### src/rtl/fcpu_rob_if.sv
// fcpu_rob_if: dispatch, CDB, lookup and commit signals of the reorder buffer.
// The master side is the core (dispatch, execution units and commit consumers).
// The slave side is the ROB.
interface fcpu_rob_if #(
    parameter int N_ROB_W    = 4,
    parameter int DATA_W     = 32,
    parameter int REG_ADDR_W = 5,
    parameter int RSV_ID_W   = 5
);
    logic                  alloc_valid;
    logic                  alloc_ready;
    logic [REG_ADDR_W-1:0] alloc_dst_reg;
    logic [2:0]            alloc_type;
    logic [N_ROB_W-1:0]    alloc_tag;

    logic                  cdb_valid;
    logic [RSV_ID_W-1:0]   cdb_tag;
    logic [DATA_W-1:0]     cdb_data;
    logic                  cdb_invalidate;

    logic [N_ROB_W-1:0]    lookup_tag;
    logic                  lookup_ready;
    logic [DATA_W-1:0]     lookup_data;

    logic                  commit_valid;
    logic                  commit_ready;
    logic [N_ROB_W-1:0]    commit_tag;
    logic [REG_ADDR_W-1:0] commit_dst_reg;
    logic [2:0]            commit_type;
    logic [DATA_W-1:0]     commit_data;

    logic                  flush;
    logic [N_ROB_W:0]      count;

    modport master (
        output alloc_valid, alloc_dst_reg, alloc_type,
        output cdb_valid, cdb_tag, cdb_data, cdb_invalidate,
        output lookup_tag, commit_ready,
        input  alloc_ready, alloc_tag, lookup_ready, lookup_data,
        input  commit_valid, commit_tag, commit_dst_reg, commit_type, commit_data,
        input  flush, count
    );

    modport slave (
        input  alloc_valid, alloc_dst_reg, alloc_type,
        input  cdb_valid, cdb_tag, cdb_data, cdb_invalidate,
        input  lookup_tag, commit_ready,
        output alloc_ready, alloc_tag, lookup_ready, lookup_data,
        output commit_valid, commit_tag, commit_dst_reg, commit_type, commit_data,
        output flush, count
    );
endinterface

### src/rtl/fcpu_rob.sv
// fcpu_rob: reorder buffer with in-order commit and branch-mispredict flush.
// commit_type encoding: 0 int reg, 1 fpu reg, 2 memory, 3 branch, others reserved.
// Optional macro FCPU_ROB_BYPASS_EN: a CDB write to the busy, not-done head
// entry is presented on the commit outputs in the same cycle.
module fcpu_rob #(
    parameter int N_ROB_W    = 4,
    parameter int DATA_W     = 32,
    parameter int REG_ADDR_W = 5,
    parameter int RSV_ID_W   = 5
) (
    input logic       clk,
    input logic       rst,
    fcpu_rob_if.slave rob
);
    localparam int               ENTRIES       = 1 << N_ROB_W;
    localparam logic [2:0]       COMMIT_BRANCH = 3'd3;
    localparam logic [N_ROB_W:0] FULL          = {1'b1, {N_ROB_W{1'b0}}};
    localparam logic [N_ROB_W:0] PTR_ONE       = {{N_ROB_W{1'b0}}, 1'b1};

    logic [ENTRIES-1:0]    busy_q, done_q, inv_q;
    logic [REG_ADDR_W-1:0] dst_q  [ENTRIES];
    logic [2:0]            type_q [ENTRIES];
    logic [DATA_W-1:0]     data_q [ENTRIES];
    logic [N_ROB_W:0]      head_q, tail_q, count;
    logic                  flush_q;

    logic [N_ROB_W-1:0]    head_idx, tail_idx, cdb_idx;
    logic                  alloc_ready, alloc_fire, cdb_hit;
    logic                  commit_valid, commit_fire, commit_inv, mispredict;
    logic [DATA_W-1:0]     commit_data;
    logic                  unused_cdb_tag_hi;

    assign head_idx          = head_q[N_ROB_W-1:0];
    assign tail_idx          = tail_q[N_ROB_W-1:0];
    assign cdb_idx           = rob.cdb_tag[N_ROB_W-1:0];
    assign unused_cdb_tag_hi = ^rob.cdb_tag[RSV_ID_W-1:N_ROB_W];

    assign count       = tail_q - head_q;
    assign alloc_ready = (count != FULL) && !flush_q;
    assign alloc_fire  = rob.alloc_valid && alloc_ready;
    assign cdb_hit     = rob.cdb_valid && busy_q[cdb_idx] && !flush_q;

    // Head entry commit decision, optionally bypassing a same-cycle CDB result
    always_comb begin
        commit_valid = busy_q[head_idx] && done_q[head_idx];
        commit_data  = data_q[head_idx];
        commit_inv   = inv_q[head_idx];
`ifdef FCPU_ROB_BYPASS_EN
        if (cdb_hit && (cdb_idx == head_idx) && !done_q[head_idx]) begin
            commit_valid = 1'b1;
            commit_data  = rob.cdb_data;
            commit_inv   = rob.cdb_invalidate;
        end
`else
`endif
    end

    assign commit_fire = commit_valid && rob.commit_ready;
    assign mispredict  = commit_fire && (type_q[head_idx] == COMMIT_BRANCH) && commit_inv;

    assign rob.alloc_ready    = alloc_ready;
    assign rob.alloc_tag      = tail_idx;
    assign rob.commit_valid   = commit_valid;
    assign rob.commit_tag     = head_idx;
    assign rob.commit_dst_reg = dst_q[head_idx];
    assign rob.commit_type    = type_q[head_idx];
    assign rob.commit_data    = commit_data;
    assign rob.lookup_ready   = busy_q[rob.lookup_tag] && done_q[rob.lookup_tag];
    assign rob.lookup_data    = data_q[rob.lookup_tag];
    assign rob.flush          = flush_q;
    assign rob.count          = count;

    // Entry state and pointers: allocate at tail, complete from CDB, retire at head
    always_ff @(posedge clk) begin
        if (rst) begin
            busy_q  <= '0;
            done_q  <= '0;
            inv_q   <= '0;
            head_q  <= '0;
            tail_q  <= '0;
            flush_q <= 1'b0;
        end else begin
            flush_q <= mispredict;
            if (mispredict) begin
                busy_q <= '0;
                done_q <= '0;
                head_q <= '0;
                tail_q <= '0;
            end else begin
                if (alloc_fire) begin
                    busy_q[tail_idx] <= 1'b1;
                    done_q[tail_idx] <= 1'b0;
                    inv_q[tail_idx]  <= 1'b0;
                    dst_q[tail_idx]  <= rob.alloc_dst_reg;
                    type_q[tail_idx] <= rob.alloc_type;
                    tail_q           <= tail_q + PTR_ONE;
                end
                if (cdb_hit) begin
                    done_q[cdb_idx] <= 1'b1;
                    inv_q[cdb_idx]  <= rob.cdb_invalidate;
                    data_q[cdb_idx] <= rob.cdb_data;
                end
                // Retirement comes last so it wins over a CDB write to the head
                if (commit_fire) begin
                    busy_q[head_idx] <= 1'b0;
                    done_q[head_idx] <= 1'b0;
                    head_q           <= head_q + PTR_ONE;
                end
            end
        end
    end
endmodule

### src/flat_wrapper.sv
// flat-port wrapper written by rule: the top's interface ports become plain ports
module fcpu_rob_flat 
#(
    parameter int N_ROB_W    = 4,
    parameter int DATA_W     = 32,
    parameter int REG_ADDR_W = 5,
    parameter int RSV_ID_W   = 5
)
  (clk, rst, rob_alloc_valid, rob_alloc_dst_reg, rob_alloc_type, rob_cdb_valid, rob_cdb_tag, rob_cdb_data, rob_cdb_invalidate, rob_lookup_tag, rob_commit_ready, rob_alloc_ready, rob_alloc_tag, rob_lookup_ready, rob_lookup_data, rob_commit_valid, rob_commit_tag, rob_commit_dst_reg, rob_commit_type, rob_commit_data, rob_flush, rob_count);
  fcpu_rob_if #(.N_ROB_W(N_ROB_W), .DATA_W(DATA_W), .REG_ADDR_W(REG_ADDR_W), .RSV_ID_W(RSV_ID_W)) rob_i ();
  input logic clk;
  input logic rst;
  input wire logic [$bits(rob_i.alloc_valid)-1:0] rob_alloc_valid;
  input wire logic [$bits(rob_i.alloc_dst_reg)-1:0] rob_alloc_dst_reg;
  input wire logic [$bits(rob_i.alloc_type)-1:0] rob_alloc_type;
  input wire logic [$bits(rob_i.cdb_valid)-1:0] rob_cdb_valid;
  input wire logic [$bits(rob_i.cdb_tag)-1:0] rob_cdb_tag;
  input wire logic [$bits(rob_i.cdb_data)-1:0] rob_cdb_data;
  input wire logic [$bits(rob_i.cdb_invalidate)-1:0] rob_cdb_invalidate;
  input wire logic [$bits(rob_i.lookup_tag)-1:0] rob_lookup_tag;
  input wire logic [$bits(rob_i.commit_ready)-1:0] rob_commit_ready;
  output wire logic [$bits(rob_i.alloc_ready)-1:0] rob_alloc_ready;
  output wire logic [$bits(rob_i.alloc_tag)-1:0] rob_alloc_tag;
  output wire logic [$bits(rob_i.lookup_ready)-1:0] rob_lookup_ready;
  output wire logic [$bits(rob_i.lookup_data)-1:0] rob_lookup_data;
  output wire logic [$bits(rob_i.commit_valid)-1:0] rob_commit_valid;
  output wire logic [$bits(rob_i.commit_tag)-1:0] rob_commit_tag;
  output wire logic [$bits(rob_i.commit_dst_reg)-1:0] rob_commit_dst_reg;
  output wire logic [$bits(rob_i.commit_type)-1:0] rob_commit_type;
  output wire logic [$bits(rob_i.commit_data)-1:0] rob_commit_data;
  output wire logic [$bits(rob_i.flush)-1:0] rob_flush;
  output wire logic [$bits(rob_i.count)-1:0] rob_count;
  assign rob_i.alloc_valid = rob_alloc_valid;
  assign rob_i.alloc_dst_reg = rob_alloc_dst_reg;
  assign rob_i.alloc_type = rob_alloc_type;
  assign rob_i.cdb_valid = rob_cdb_valid;
  assign rob_i.cdb_tag = rob_cdb_tag;
  assign rob_i.cdb_data = rob_cdb_data;
  assign rob_i.cdb_invalidate = rob_cdb_invalidate;
  assign rob_i.lookup_tag = rob_lookup_tag;
  assign rob_i.commit_ready = rob_commit_ready;
  assign rob_alloc_ready = rob_i.alloc_ready;
  assign rob_alloc_tag = rob_i.alloc_tag;
  assign rob_lookup_ready = rob_i.lookup_ready;
  assign rob_lookup_data = rob_i.lookup_data;
  assign rob_commit_valid = rob_i.commit_valid;
  assign rob_commit_tag = rob_i.commit_tag;
  assign rob_commit_dst_reg = rob_i.commit_dst_reg;
  assign rob_commit_type = rob_i.commit_type;
  assign rob_commit_data = rob_i.commit_data;
  assign rob_flush = rob_i.flush;
  assign rob_count = rob_i.count;
  fcpu_rob #(.N_ROB_W(N_ROB_W), .DATA_W(DATA_W), .REG_ADDR_W(REG_ADDR_W), .RSV_ID_W(RSV_ID_W)) u_core (.clk(clk), .rst(rst), .rob(rob_i));
endmodule
### config.mk
export PLATFORM = ihp-sg13g2
export DESIGN_NAME = fcpu_rob_flat
export DESIGN_NICKNAME = d
export VERILOG_FILES = /design/src/rtl/fcpu_rob_if.sv /design/src/rtl/fcpu_rob.sv /design/src/flat_wrapper.sv
export SDC_FILE = /design/constraint.sdc
export NUM_CORES = 1
export LEC_CHECK = 0
export BUFFER_PORTS_ARGS = -buffer_cell sg13g2_buf_1
export CAP_MARGIN = 20
export CORE_MARGIN = 20
export CORE_UTILIZATION = 45
export CTS_CLUSTER_DIAMETER = 150
export DETAILED_ROUTE_END_ITERATION = 8
export PLACE_DENSITY_LB_ADDON = 0.05
export SYNTH_ARGS = -nofsm -noshare
export SYNTH_HDL_FRONTEND = slang
export SYNTH_SLANG_ARGS = --single-unit
### constraint.sdc
create_clock -name clk -period 3.2 [get_ports clk]
set_clock_uncertainty 0.15 [all_clocks]
set_input_delay 0.64 -clock clk [delete_from_list [all_inputs] [get_ports clk]]
set_output_delay 0.64 -clock clk [all_outputs]
set_load 0.005 [all_outputs]
# Word-level counts from Yosys, hierarchy flattened
# Memory sizes are Yosys's and may differ from the RTL's. A register that Yosys moved wholly into a read port is not among the register bits.
# Index checks and enable logic that the tools add are counted.
# op_classes
n_addsub,3
order_cmp,7
n_eq_ne,2
mux,48
bitwise_logic,8
n_reduce_logical,14
# ops
op,count
$mux 16,15
$and 16x16->16,4
$not 16->16,2
$or 16x16->16,2
$bmux 1 s4,6
$mux 4,6
$lt 4x5->1 const B,4
$mux 1,17
$bwmux 16,1
$demux 1 s4,3
$ge 4x1->1 const B,3
$logic_and 1x1->1,12
$add 5x1->5 const B,2
$ne 5x5->1 const B,1
$sub 5x5->5,1
$eq 3x2->1 const B,1
$reduce_or 2->1,1
$logic_not 1->1,1
# word_totals
register_bits,59
mem_bits_rw,640
in_bits,55
output_inout_bits,89
mem_count,3
# mem_list
name,words,word_bits,rd,rd_ports_with_merged_regs,wr,line_no,source
u_core.data_q,16,32,2,1,1,fcpu_rob.sv:23,logic [DATA_W-1:0] data_q [ENTRIES];
u_core.dst_q,16,5,1,1,1,fcpu_rob.sv:21,logic [REG_ADDR_W-1:0] dst_q [ENTRIES];
u_core.type_q,16,3,1,1,1,fcpu_rob.sv:22,logic [2:0] type_q [ENTRIES];

# Longest topological paths before layout
# Gate-level depths: netlist of run 1.
# logic_depth
ltp_word,15
depth_mapped,14
depth_no_buf,7

# Least setup slack after synthesis of run 1
# No wires, ideal clock.
# synth_path
kind,input port to output port
startpoint,input rob_lookup_tag[2]
endpoint,output rob_lookup_data[0]
arrival_ns,1.795
t_required_ns,2.410
slack_ns,0.615
cell_stages,5
n_path_buf,3
cell_sequence,buf_1 buf_2 buf_1 mux4_1 mux4_1
# synth_via
elab_chain_cells,1
# synth_lines
item,line_no,source
start: declaration,flat_wrapper.sv:20,input wire logic [$bits(rob_i.lookup_tag)-1:0] rob_lookup_tag;
$mem_v2 16x32,n/a,
end: declaration,flat_wrapper.sv:25,output wire logic [$bits(rob_i.lookup_data)-1:0] rob_lookup_data;
# Every way passes these cells.

==> impl_metrics.yaml, run 1 <==
timing:
  layout_worst_path_cycle_share_pct: 91.5
  setup_viol_count_final: 0
  final_max_slew_violation_count: 0
  fanout_violations: 1
  timing.final.hold_violations: 0
  max_freq_mhz: 341
  max_slew_margin_pct: 76.5
  setup_repair_after_global_routing_missed_its_margin: "no"
  final_period_minus_worst_setup_slack_ps: 2930
  tightest_slew_ps: 588
  timing.setup.tns_ps: 0
  hold_ws_ps: 146
cells_and_area:
  final_common_cell: "sg13g2_tiehi"
  share_of_layout_cells_above_drive_strength_1_pct: 7.64
  num-nets-final: 3437
  antenna-diode-count: 0
  post-route-util_pct: 53.0
  area_delta_synth_final_pct: 16.2
  layout_common_cells: "703 x sg13g2_tiehi, 702 x sg13g2_dfrbpq_1, 645 x sg13g2_mux2_1"
drt:
  routed_via_density: 6.40
  metal4_length_mm: 1.59
  post_drt_antenna_nets: 0
  via_count: 21700
  drt-metal2-wl_mm: 73.2
  detail_route.iter0.violations: 841
  routed-wl-metal3_mm: 64.7
  drtPass1Iterations: 5
  dr.max_layer_used: "Metal5"
  avgRoutedWirePerCell_um: 41.2
  postRouteWirelength_mm: 140
  drcViolationCount: 0
grt:
  antenna_found_initial: 0
  grt_start_max_net_pins: 17
  grt_pass1_vias: 24300
  grt_first_pass_wirelength_mm: 204
  globalRouteTotalUtil_pct: 9.81
  grt-ovfl-total: 0
setup_path:
  crit_chain: "buf_2 -> buf_1 -> mux4_1 -> buf_1"
  critical_path.max_stage_delay_ps: 560
  worstPathBufferInverterCount: 3
  setup.worst_path.end_class: "output port"
  worst_ep_required_time_ps: 2410
  critical-path-top-cell-by-count: "sg13g2_buf_1"
  r2r.worst_path.cells: 10
  rr_endpoint: "u_core.data_q[7][30]"
  criticalPathCategory: "register to output port"
  slowest_stage_cell_crit_path: "sg13g2_dfrbpq_1"
  timing.critical_path.fanout_max: 8
  crit_arrival_ps: 2140
  cp-endpoint: "rob_commit_data[5]"
  critPathLaunchType: "register"
  critical-path-top-delay-family: "buffers and inverters"
  crit_cells: 4
  setup.reg_to_reg.worst_slack_ps: 440
floorplan:
  die_area_sq_um: 182000
  row_count: 101
  fp.coreArea_sq_um: 147000
  chipHeight_um: 426
  well_tap_count: 0
  effective_utilization_at_floorplan_pct: 45.6
  io_pins: 144
  dieWidth_um: 426
clock_network:
  total_clock_sinks: 703
  insertion_delay_ps: 350
  cts_buffer_depth: 3
  clk_pin_slew_worst_paths_ps: 30
  tritoncts.num_buffers: 105
  cts_hold_buf: 0
  buffer_cell_driving_the_clock_tree_root: "sg13g2_buf_16"
  clock_tree_from_tritoncts: "done"
  cts.htree.levels: 4
placement:
  routabilityCongestion: 0.486
  port-buffer-count: 142
  dp_hpwl_mm: 103
power:
  power.density_cell_area_nw_per_um2: 272
  design_power_total_uw: 21200
  leakagePower_uw: 4.84
  ir_drop_v: 0.00499
synthesis:
  yosysUniqueCellTypes: 35
  post-synth-top-area-fraction_pct: 51.3
  synthCells: 2371
  synth_area_leaders: "sg13g2_dfrbpq_1 51%, sg13g2_mux4_1 21%, sg13g2_mux2_1 17%, sg13g2_buf_8 2.1%, sg13g2_buf_1 1.9%"
  synth_sequential_area_ratio_pct: 51.3
  synthesis.area_sq_um: 67200
  synth-seq-cells: 703
  ys.warnings.count: 1
  postSynthAreaPerCell_sq_um: 28.3
  netlist.top_cell.by_area: "sg13g2_dfrbpq_1"
hold_path:
  holdCritPathClass: "register to register"
  hold_path_depth: 2
run_status:
  status: "complete, but fails checks"
  failing_checks: "fanout limit"
run:
  timing.max_cap.violations: 0
Yosys cell counts, drive strengths merged:
library cell,number
xnor2,10
nand2b,8
o21ai,25
a21oi,61
a22oi,10
a21o,1
tiehi,1
and4,1
or2,3
buf,305
a221oi,4
nand3b,7
nand4,8
mux4,373
mux2,645
and2,23
nand3,17
and3,1
xor2,6
nor3,9
nor2,62
inv,31
dfrbpq,703
nor2b,15
nand2,42
worst min-delay path: cells and delay by family (launching register included):
family / cells / cell delay, ps
flops: 1 / 170
buf+inv: 1 / 30
compound gates: 1 / 50
power breakdown:
part	switching [uW]	total [uW]	internal, uW
registers	108	12400	12300
clock network	2710	7830	5120
logic	438	1000	564
layer usage:
layer	vias to the layer above	GRT usage, %
Metal1	11200	-
Metal2	10300	23.1
Metal3	198	16.6
Metal4	4	0.153
Metal5	-	0
cell families (layout without fill, tap and decap cells):
family	count (synthesis)	after routing	share of synthesized area [%]
flops	703	703	51.3
mux	1018	1018	38.6
buf+inv	336	652	5.87
simple gates	196	196	2.50
other cells	1	703	0.0108
compound gates	101	101	1.44
xor+xnor	16	16	0.346
registers in the layout, indices dropped and copies added (netlist names), named ones only:
name / cells
u_core.busy_q: 16
u_core.data_q: 512
u_core.done_q: 16
u_core.dst_q: 80
u_core.head_q: 5
u_core.inv_q: 16
u_core.rob.flush: 1
u_core.tail_q: 5
u_core.type_q: 48
through the flow:
stage	instances	area (sq um)	setup WS (ps)
global placement	3275	72900	202
CTS	3389	78000	24.0
global route	3389	78000	31.1
floorplan	3073	72300	615
finish	3389	78000	270
detailed placement	3275	72900	220
area by class of cell:
type | instances | area (sq um)
clock inverters | 1 | 5.44
tie cells | 703 | 5100
multi-input cells | 1331 | 28800
repair buffers | 507 | 4410
inverters | 31 | 169
clock buffers | 113 | 5130
flip-flops and latches | 703 | 34400
fillers | 7521 | 69300
how the worst min path moves through the flow:
stage | from | slack, ps | to
after global routing | u_core.busy_q[8] | 160 | u_core.busy_q[8]
after detailed placement | u_core.inv_q[1] | 140 | u_core.inv_q[1]
final | u_core.inv_q[1] | 150 | u_core.inv_q[1]
after global placement | u_core.busy_q[2] | 140 | u_core.busy_q[2]
after CTS | u_core.inv_q[1] | 150 | u_core.inv_q[1]
after floorplan | u_core.busy_q[13] | 120 | u_core.busy_q[13]
repair_timing:
action / in CTS / in global routing
setup buffers: 0 / 0
pin swaps: 0 / 0
gates resized for setup: 12 / 5
endpoints found under the setup margin: 23 / 14
No activity file was read; power rests on OpenSTA's default activity.
==> run 2, diff against run 1 <==
--- a/config.mk
+++ b/config.mk
@@ -7,6 +7,8 @@
 export LEC_CHECK = 0
 export BUFFER_PORTS_ARGS = -buffer_cell sg13g2_buf_1
 export CAP_MARGIN = 20
+export CELL_PAD_IN_SITES_DETAIL_PLACEMENT = 1
+export CELL_PAD_IN_SITES_GLOBAL_PLACEMENT = 1
 export CORE_MARGIN = 20
 export CORE_UTILIZATION = 45
 export CTS_CLUSTER_DIAMETER = 150
==> run 2 against run 1 <==
Effect of this change:
- the run still ends with fanout limit unresolved
- via count rose by 1.2%
- non-clock buffer count did not move
- routed wire length rose by 4.9%
- setup slack got worse by 86 ps
- sequential share of layout area fell by 0.066 points
- critical endpoint is now rob_commit_data[16]
- largest power group unchanged
==> impl_metrics.yaml, run 2 (synthesized netlist as in run 1, its figures left out) <==
cells_and_area:
  largest_register_ff_count: 512
  top_regs: "u_core.data_q: 512 flops, u_core.dst_q: 80 flops, u_core.type_q: 48 flops"
  share_of_layout_cells_above_drive_strength_1_pct: 7.55
  post-route-util_pct: 53.1
  largest_register: "u_core.data_q"
  nFillCells: 8347
  num-nets-final: 3437
  layout_common_cells: "703 x sg13g2_tiehi, 702 x sg13g2_dfrbpq_1, 645 x sg13g2_mux2_1"
  antenna-diode-count: 0
  area_delta_synth_final_pct: 16.3
  final_common_cell: "sg13g2_tiehi"
setup_path:
  timing.critical_path.fanout_max: 8
  crit_arrival_ps: 2230
  criticalPathCategory: "register to output port"
  worst_ep_required_time_ps: 2410
  critPathLaunchType: "register"
  setup.worst_path.end_class: "output port"
timing:
  hold_ws_ps: 155
  final_period_minus_worst_setup_slack_ps: 3020
  final_max_slew_violation_count: 0
  post-route-worst-setup-slack_ps: 185
  tightest_slew_ps: 959
  max_slew_margin_pct: 61.8
  setup_viol_count_final: 0
  max_freq_mhz: 332
  setup_repair_after_global_routing_missed_its_margin: "no"
  timing.final.hold_violations: 0
  fanout_violations: 1
  timing.setup.tns_ps: 0
  layout_worst_path_cycle_share_pct: 94.2
grt:
  grt_pass1_vias: 24700
  grt_first_pass_wirelength_mm: 214
  grt-ovfl-total: 0
  antenna_found_initial: 0
  globalRouteTotalUtil_pct: 10.3
  grt_start_max_net_pins: 17
run_status:
  failing_checks: "fanout limit"
  status: "complete, but fails checks"
drt:
  routed_via_density: 6.48
  drcViolationCount: 0
  postRouteWirelength_mm: 146
  post_drt_antenna_nets: 0
  drtPass1Iterations: 4
  avgRoutedWirePerCell_um: 43.2
  via_count: 21900
  detail_route.iter0.violations: 975
clock_network:
  cts_hold_buf: 0
  tritoncts.num_buffers: 105
  buffer_cell_driving_the_clock_tree_root: "sg13g2_buf_16"
  cts.htree.levels: 4
  cts_buffer_depth: 3
  total_clock_sinks: 703
  post-cts-setup-buffers: 0
  insertion_delay_ps: 350
  clk_pin_slew_worst_paths_ps: 30
  clock_tree_from_tritoncts: "done"
placement:
  routabilityCongestion: 0.483
  pre_cts_ws_ps: 81.3
  dp_hpwl_mm: 108
  port-buffer-count: 142
floorplan:
  io_pins: 144
  chipHeight_um: 426
  effective_utilization_at_floorplan_pct: 45.6
  row_count: 101
  well_tap_count: 0
  fp.coreArea_sq_um: 147000
  die_area_sq_um: 182000
  dieWidth_um: 426
power:
  power_switching_uw: 3260
  clkPwrFrac_pct: 36.9
  power.density_cell_area_nw_per_um2: 271
  switching_share_pct: 15.4
  internal_power_uw: 17900
  power.share.sequential_pct: 58.3
  ir_drop_v: 0.00502
  leakagePower_uw: 4.59
  design_power_total_uw: 21200
  p_comb_share_pct: 4.8
run:
  timing.max_cap.violations: 0
hold_path:
  holdCritPathClass: "register to register"
==> run 2: cell types whose count changed in the layout (fill, tap and decap cells not counted) <==
cell and change:
sg13g2_buf_1 +7, sg13g2_buf_4 -3, sg13g2_nor2_1 -4, sg13g2_nor2_2 +4, sg13g2_buf_2 -13, sg13g2_buf_8 +9
==> run 2: power groups by stage <==
stage                     Clock (uW)  Sequential (uW)  Combinational, uW
final                           7830            12400               1020
after global routing            8210            12400               1100
after CTS                       7890            12400               1010
after detailed placement           0            12500               1010
after global placement             0            12500                993
after floorplan                    0            12400                778
==> run 2: metrics by stage <==
stage	instances	instance area, sq um
2_1_floorplan	3073	72300
3_3_place_gp	3274	73000
3_5_place_dp	3275	73000
4_1_cts	3389	78100
5_1_grt	3389	78200
6_report	3389	78200
==> run 2: timing repair <==
action                                 CTS  global route
setup endpoints to repair               20            16
resized for setup                        8             7
endpoints found under the hold margin    0             0
pin swaps                                0             0
==> run 2: worst max-delay path, stage by stage, from the launching register on <==
cell	delay [ps]
sg13g2_dfrbpq_1	400
sg13g2_buf_2	190
sg13g2_buf_4	160
sg13g2_buf_2	130
sg13g2_buf_2	180
sg13g2_buf_1	300
sg13g2_mux4_1	210
sg13g2_mux4_1	210
sg13g2_buf_1	90
==> run 2: path summary, 6_finish.rpt <==
kind | from | end | slack [ps] | cells past startpoint
worst min-delay path | u_core.busy_q[10] | u_core.busy_q[10] | 150 | 2
worst max register to register | u_core.head_q[0] | u_core.dst_q[7][0] | 250 | 8
worst min register to register | u_core.busy_q[10] | u_core.busy_q[10] | 150 | 2
worst max-delay path | register | rob_commit_data[16] | 180 | 8
==> run 2: cell type report <==
class,count,area (sq um),share of cell area [%]
tie,703,5100,6.53
inverter,31,169,0.216
clock buffer,113,5130,6.56
sequential,703,34400,44.1
multi-input combinational,1331,28800,36.9
timing repair buffer,507,4510,5.77
clock inverter,1,5.44,0.00696
==> run 2: metal layers <==
layer	global-route usage, %	wire, um
Metal2	25.0	78700
Metal3	17.0	66500
Metal4	0	1120
Metal5	0	0
==> run 3, diff against run 2 <==
--- a/config.mk
+++ b/config.mk
@@ -5,6 +5,7 @@
 export SDC_FILE = /design/constraint.sdc
 export NUM_CORES = 1
 export LEC_CHECK = 0
+export ABC_AREA = 1
 export BUFFER_PORTS_ARGS = -buffer_cell sg13g2_buf_1
 export CAP_MARGIN = 20
 export CELL_PAD_IN_SITES_DETAIL_PLACEMENT = 1
==> run 3 against run 2 <==
Effect of this change:
- the flow still finishes with violations (fanout limit)
- sequential power about the same
- setup slack improved by 29 ps
- clock power up 1%
- power grew 0.81%
- final cell count increased by 91%
- die area is 14% higher
- fmax increased by 0.98%
- critical path depth is 5 higher
- global-route usage grew 2.0 points
- synthesized area grew 15%
- worst hold slack worse by 21 ps
- critical path type is now primary input to output port
- critical endpoint is now rob_lookup_data[8]
- largest power group unchanged
- highest routed layer is now Metal5
==> impl_metrics.yaml, run 3 <==
clock_network:
  cts_buffer_depth: 3
  buffer_cell_driving_the_clock_tree_root: "sg13g2_buf_16"
  insertion_delay_ps: 360
  cts.htree.levels: 4
  total_clock_sinks: 703
  clk_pin_slew_worst_paths_ps: 20
  clock_tree_from_tritoncts: "done"
  tritoncts.num_buffers: 105
cells_and_area:
  final_common_cell: "sg13g2_o21ai_1"
  layout_common_cells: "985 x sg13g2_o21ai_1, 858 x sg13g2_nand2_1, 727 x sg13g2_buf_1"
  instances_no_fill: 6482
  area_delta_synth_final_pct: 12.7
  num-nets-final: 6530
  antenna-diode-count: 0
  area.sequential_sq_um: 34400
  largest_register: "u_core.data_q"
  top_regs: "u_core.data_q: 512 flops, u_core.dst_q: 80 flops, u_core.type_q: 48 flops"
  nFillCells: 12000
  share_of_layout_cells_above_drive_strength_1_pct: 11.0
  largest_register_ff_count: 512
  multi_input_comb_area_sq_um: 33100
run:
  timing.max_cap.violations: 0
drt:
  via_count: 38600
  drcViolationCount: 0
  routed_via_density: 5.95
  detail_route.iter0.violations: 1979
  postRouteWirelength_mm: 201
  post_drt_antenna_nets: 0
  drtPass1Iterations: 5
  avgRoutedWirePerCell_um: 31.0
synthesis:
  synthesis.area_sq_um: 77300
  synth_commonest_cells: "985 x sg13g2_o21ai_1, 858 x sg13g2_nand2_1, 703 x sg13g2_dfrbpq_1"
  synthCells: 5306
  synthMostInstantiatedCell: "sg13g2_o21ai_1"
  netlist.top_cell.by_area: "sg13g2_dfrbpq_1"
  synth_area_leaders: "sg13g2_dfrbpq_1 45%, sg13g2_o21ai_1 12%, sg13g2_nand2_1 8.1%, sg13g2_a21oi_1 6.1%, sg13g2_nand3_1 6.1%"
  postSynthAreaPerCell_sq_um: 14.6
  synth-seq-cells: 703
  synth_sequential_area_ratio_pct: 44.6
  post-synth-top-area-fraction_pct: 44.6
  ys.warnings.count: 1
  yosysUniqueCellTypes: 32
  postSynth.topFlopCell: "sg13g2_dfrbpq_1"
placement:
  port-buffer-count: 142
  placed_cells_incl_taps: 6368
  routabilityCongestion: 0.506
  dp_hpwl_mm: 157
setup_path:
  timing.critical_path.fanout_max: 8
  worst_ep_required_time_ps: 2410
  worstPathBufferInverterCount: 7
  setup.worst_path.end_class: "output port"
  critical-path-top-delay-family: "buffers and inverters"
  criticalPathCategory: "primary input to output port"
  critPathLaunchType: "primary input"
  slowest_stage_cell_crit_path: "sg13g2_buf_1"
  crit_chain: "buf_1 -> buf_8 -> buf_4 -> buf_2 -> buf_2 -> buf_1 -> nand2_1 -> o21ai_1 -> a21oi_1 -> nand2_1 -> nand3_1 -> nand2_1 -> buf_1"
  crit_arrival_ps: 2200
  critical_path.max_stage_delay_ps: 270
timing:
  timing.setup.tns_ps: 0
  setup_viol_count_final: 0
  max_slew_margin_pct: 77.3
  fanout_violations: 1
  tightest_slew_ps: 570
  final_max_slew_violation_count: 0
  final_period_minus_worst_setup_slack_ps: 2990
  timing.final.hold_violations: 0
  max_freq_mhz: 335
  setup_repair_after_global_routing_missed_its_margin: "no"
  layout_worst_path_cycle_share_pct: 93.3
grt:
  antenna_found_initial: 0
  grt-ovfl-total: 0
  grt_start_max_net_pins: 17
  globalRouteTotalUtil_pct: 12.3
  grt_pass1_vias: 39900
  grt_first_pass_wirelength_mm: 299
floorplan:
  effective_utilization_at_floorplan_pct: 45.7
  chipHeight_um: 454
  row_count: 108
  die_area_sq_um: 207000
  dieWidth_um: 454
  io_pins: 144
  fp.coreArea_sq_um: 169000
  well_tap_count: 0
power:
  leakagePower_uw: 4.91
  ir_drop_v: 0.0128
  power.density_cell_area_nw_per_um2: 246
hold_path:
  holdCritPathClass: "register to register"
run_status:
  failing_checks: "fanout limit"
  status: "complete, but fails checks"
run 3: changes by cell type after synthesis, sizes merged, moves of 337 or more:
cell,before,now
inv,31,368
mux4,373,0
mux2,645,0
nand3,17,518
nand2,42,1193
o21ai,25,985
a21oi,61,551
run 3: worst paths after layout:
path / startpoint / end / slack (ps) / cells after the start
setup / recovery: rob_lookup_tag[2] / rob_lookup_data[8] / 210 / 13
hold / removal: u_core.type_q[8][1] / u_core.type_q[8][1] / 130 / 2
setup reg to reg: register / u_core.data_q[13][26] / 380 / 18
hold reg to reg: u_core.type_q[8][1] / u_core.type_q[8][1] / 130 / 2
run 3: area by class of cell:
class,count,area share [%]
multi-input combinational,3706,38.0
tie,703,5.86
clock buffer,113,5.89
timing repair buffer,888,8.34
clock inverter,1,0.00625
sequential,703,39.5
inverter,368,2.38
run 3: repair_timing:
item / in CTS / in global routing
hold buffers: 0 / 0
setup buffers: 0 / 0
gates resized for setup: 10 / 19
setup endpoints to repair: 14 / 22
run 3: cells by family after synthesis:
family,share of synthesized area (%)
xor+xnor,0.150
simple gates,23.5
compound gates,19.1
other cells,0.00939
flops,44.6
buf+inv,12.6
run 3: worst reg2reg max path, stage by stage, from the launching register on:
cell	delay, ps
sg13g2_dfrbpq_2	260
sg13g2_buf_1	180
sg13g2_buf_1	200
sg13g2_nand2_1	80
sg13g2_o21ai_1	60
sg13g2_a21oi_1	90
sg13g2_nand2_1	80
sg13g2_nand3_1	90
sg13g2_nand2_1	80
sg13g2_nand2_1	130
sg13g2_nor2_2	130
sg13g2_nand2_2	140
sg13g2_buf_1	160
sg13g2_nand3_1	120
sg13g2_buf_8	140
sg13g2_buf_4	130
sg13g2_buf_1	270
sg13g2_nand2_1	120
sg13g2_o21ai_1	70
run 3: report_power, final:
part	switching, uW	internal (uW)
sequential	129	12200
clock	2810	5120
combinational	753	345
total	3690	17700
run 3: per-stage QoR:
step / setup slack [ps] / power [uW] / util (%) / hold WS [ps] / area (sq um)
2_1_floorplan: 953 / 13100 / - / 113 / 82400
3_3_place_gp: 210 / 13500 / 48.4 / 123 / 81900
3_5_place_dp: 203 / 13500 / 48.4 / 128 / 81900
4_1_cts: 9.41 / 21400 / 51.5 / 136 / 87100
5_1_grt: 0.417 / 21900 / 51.5 / 148 / 87100
6_report: 214 / 21400 / 51.5 / 134 / 87100
run 3: metal layers:
layer	vias to the layer above	global-route usage, %	wire, um
Metal1	19800	-	-
Metal4	8	0.140	5090
Metal3	720	20.3	90900
Metal5	-	0	60
Metal2	18100	29.7	105000
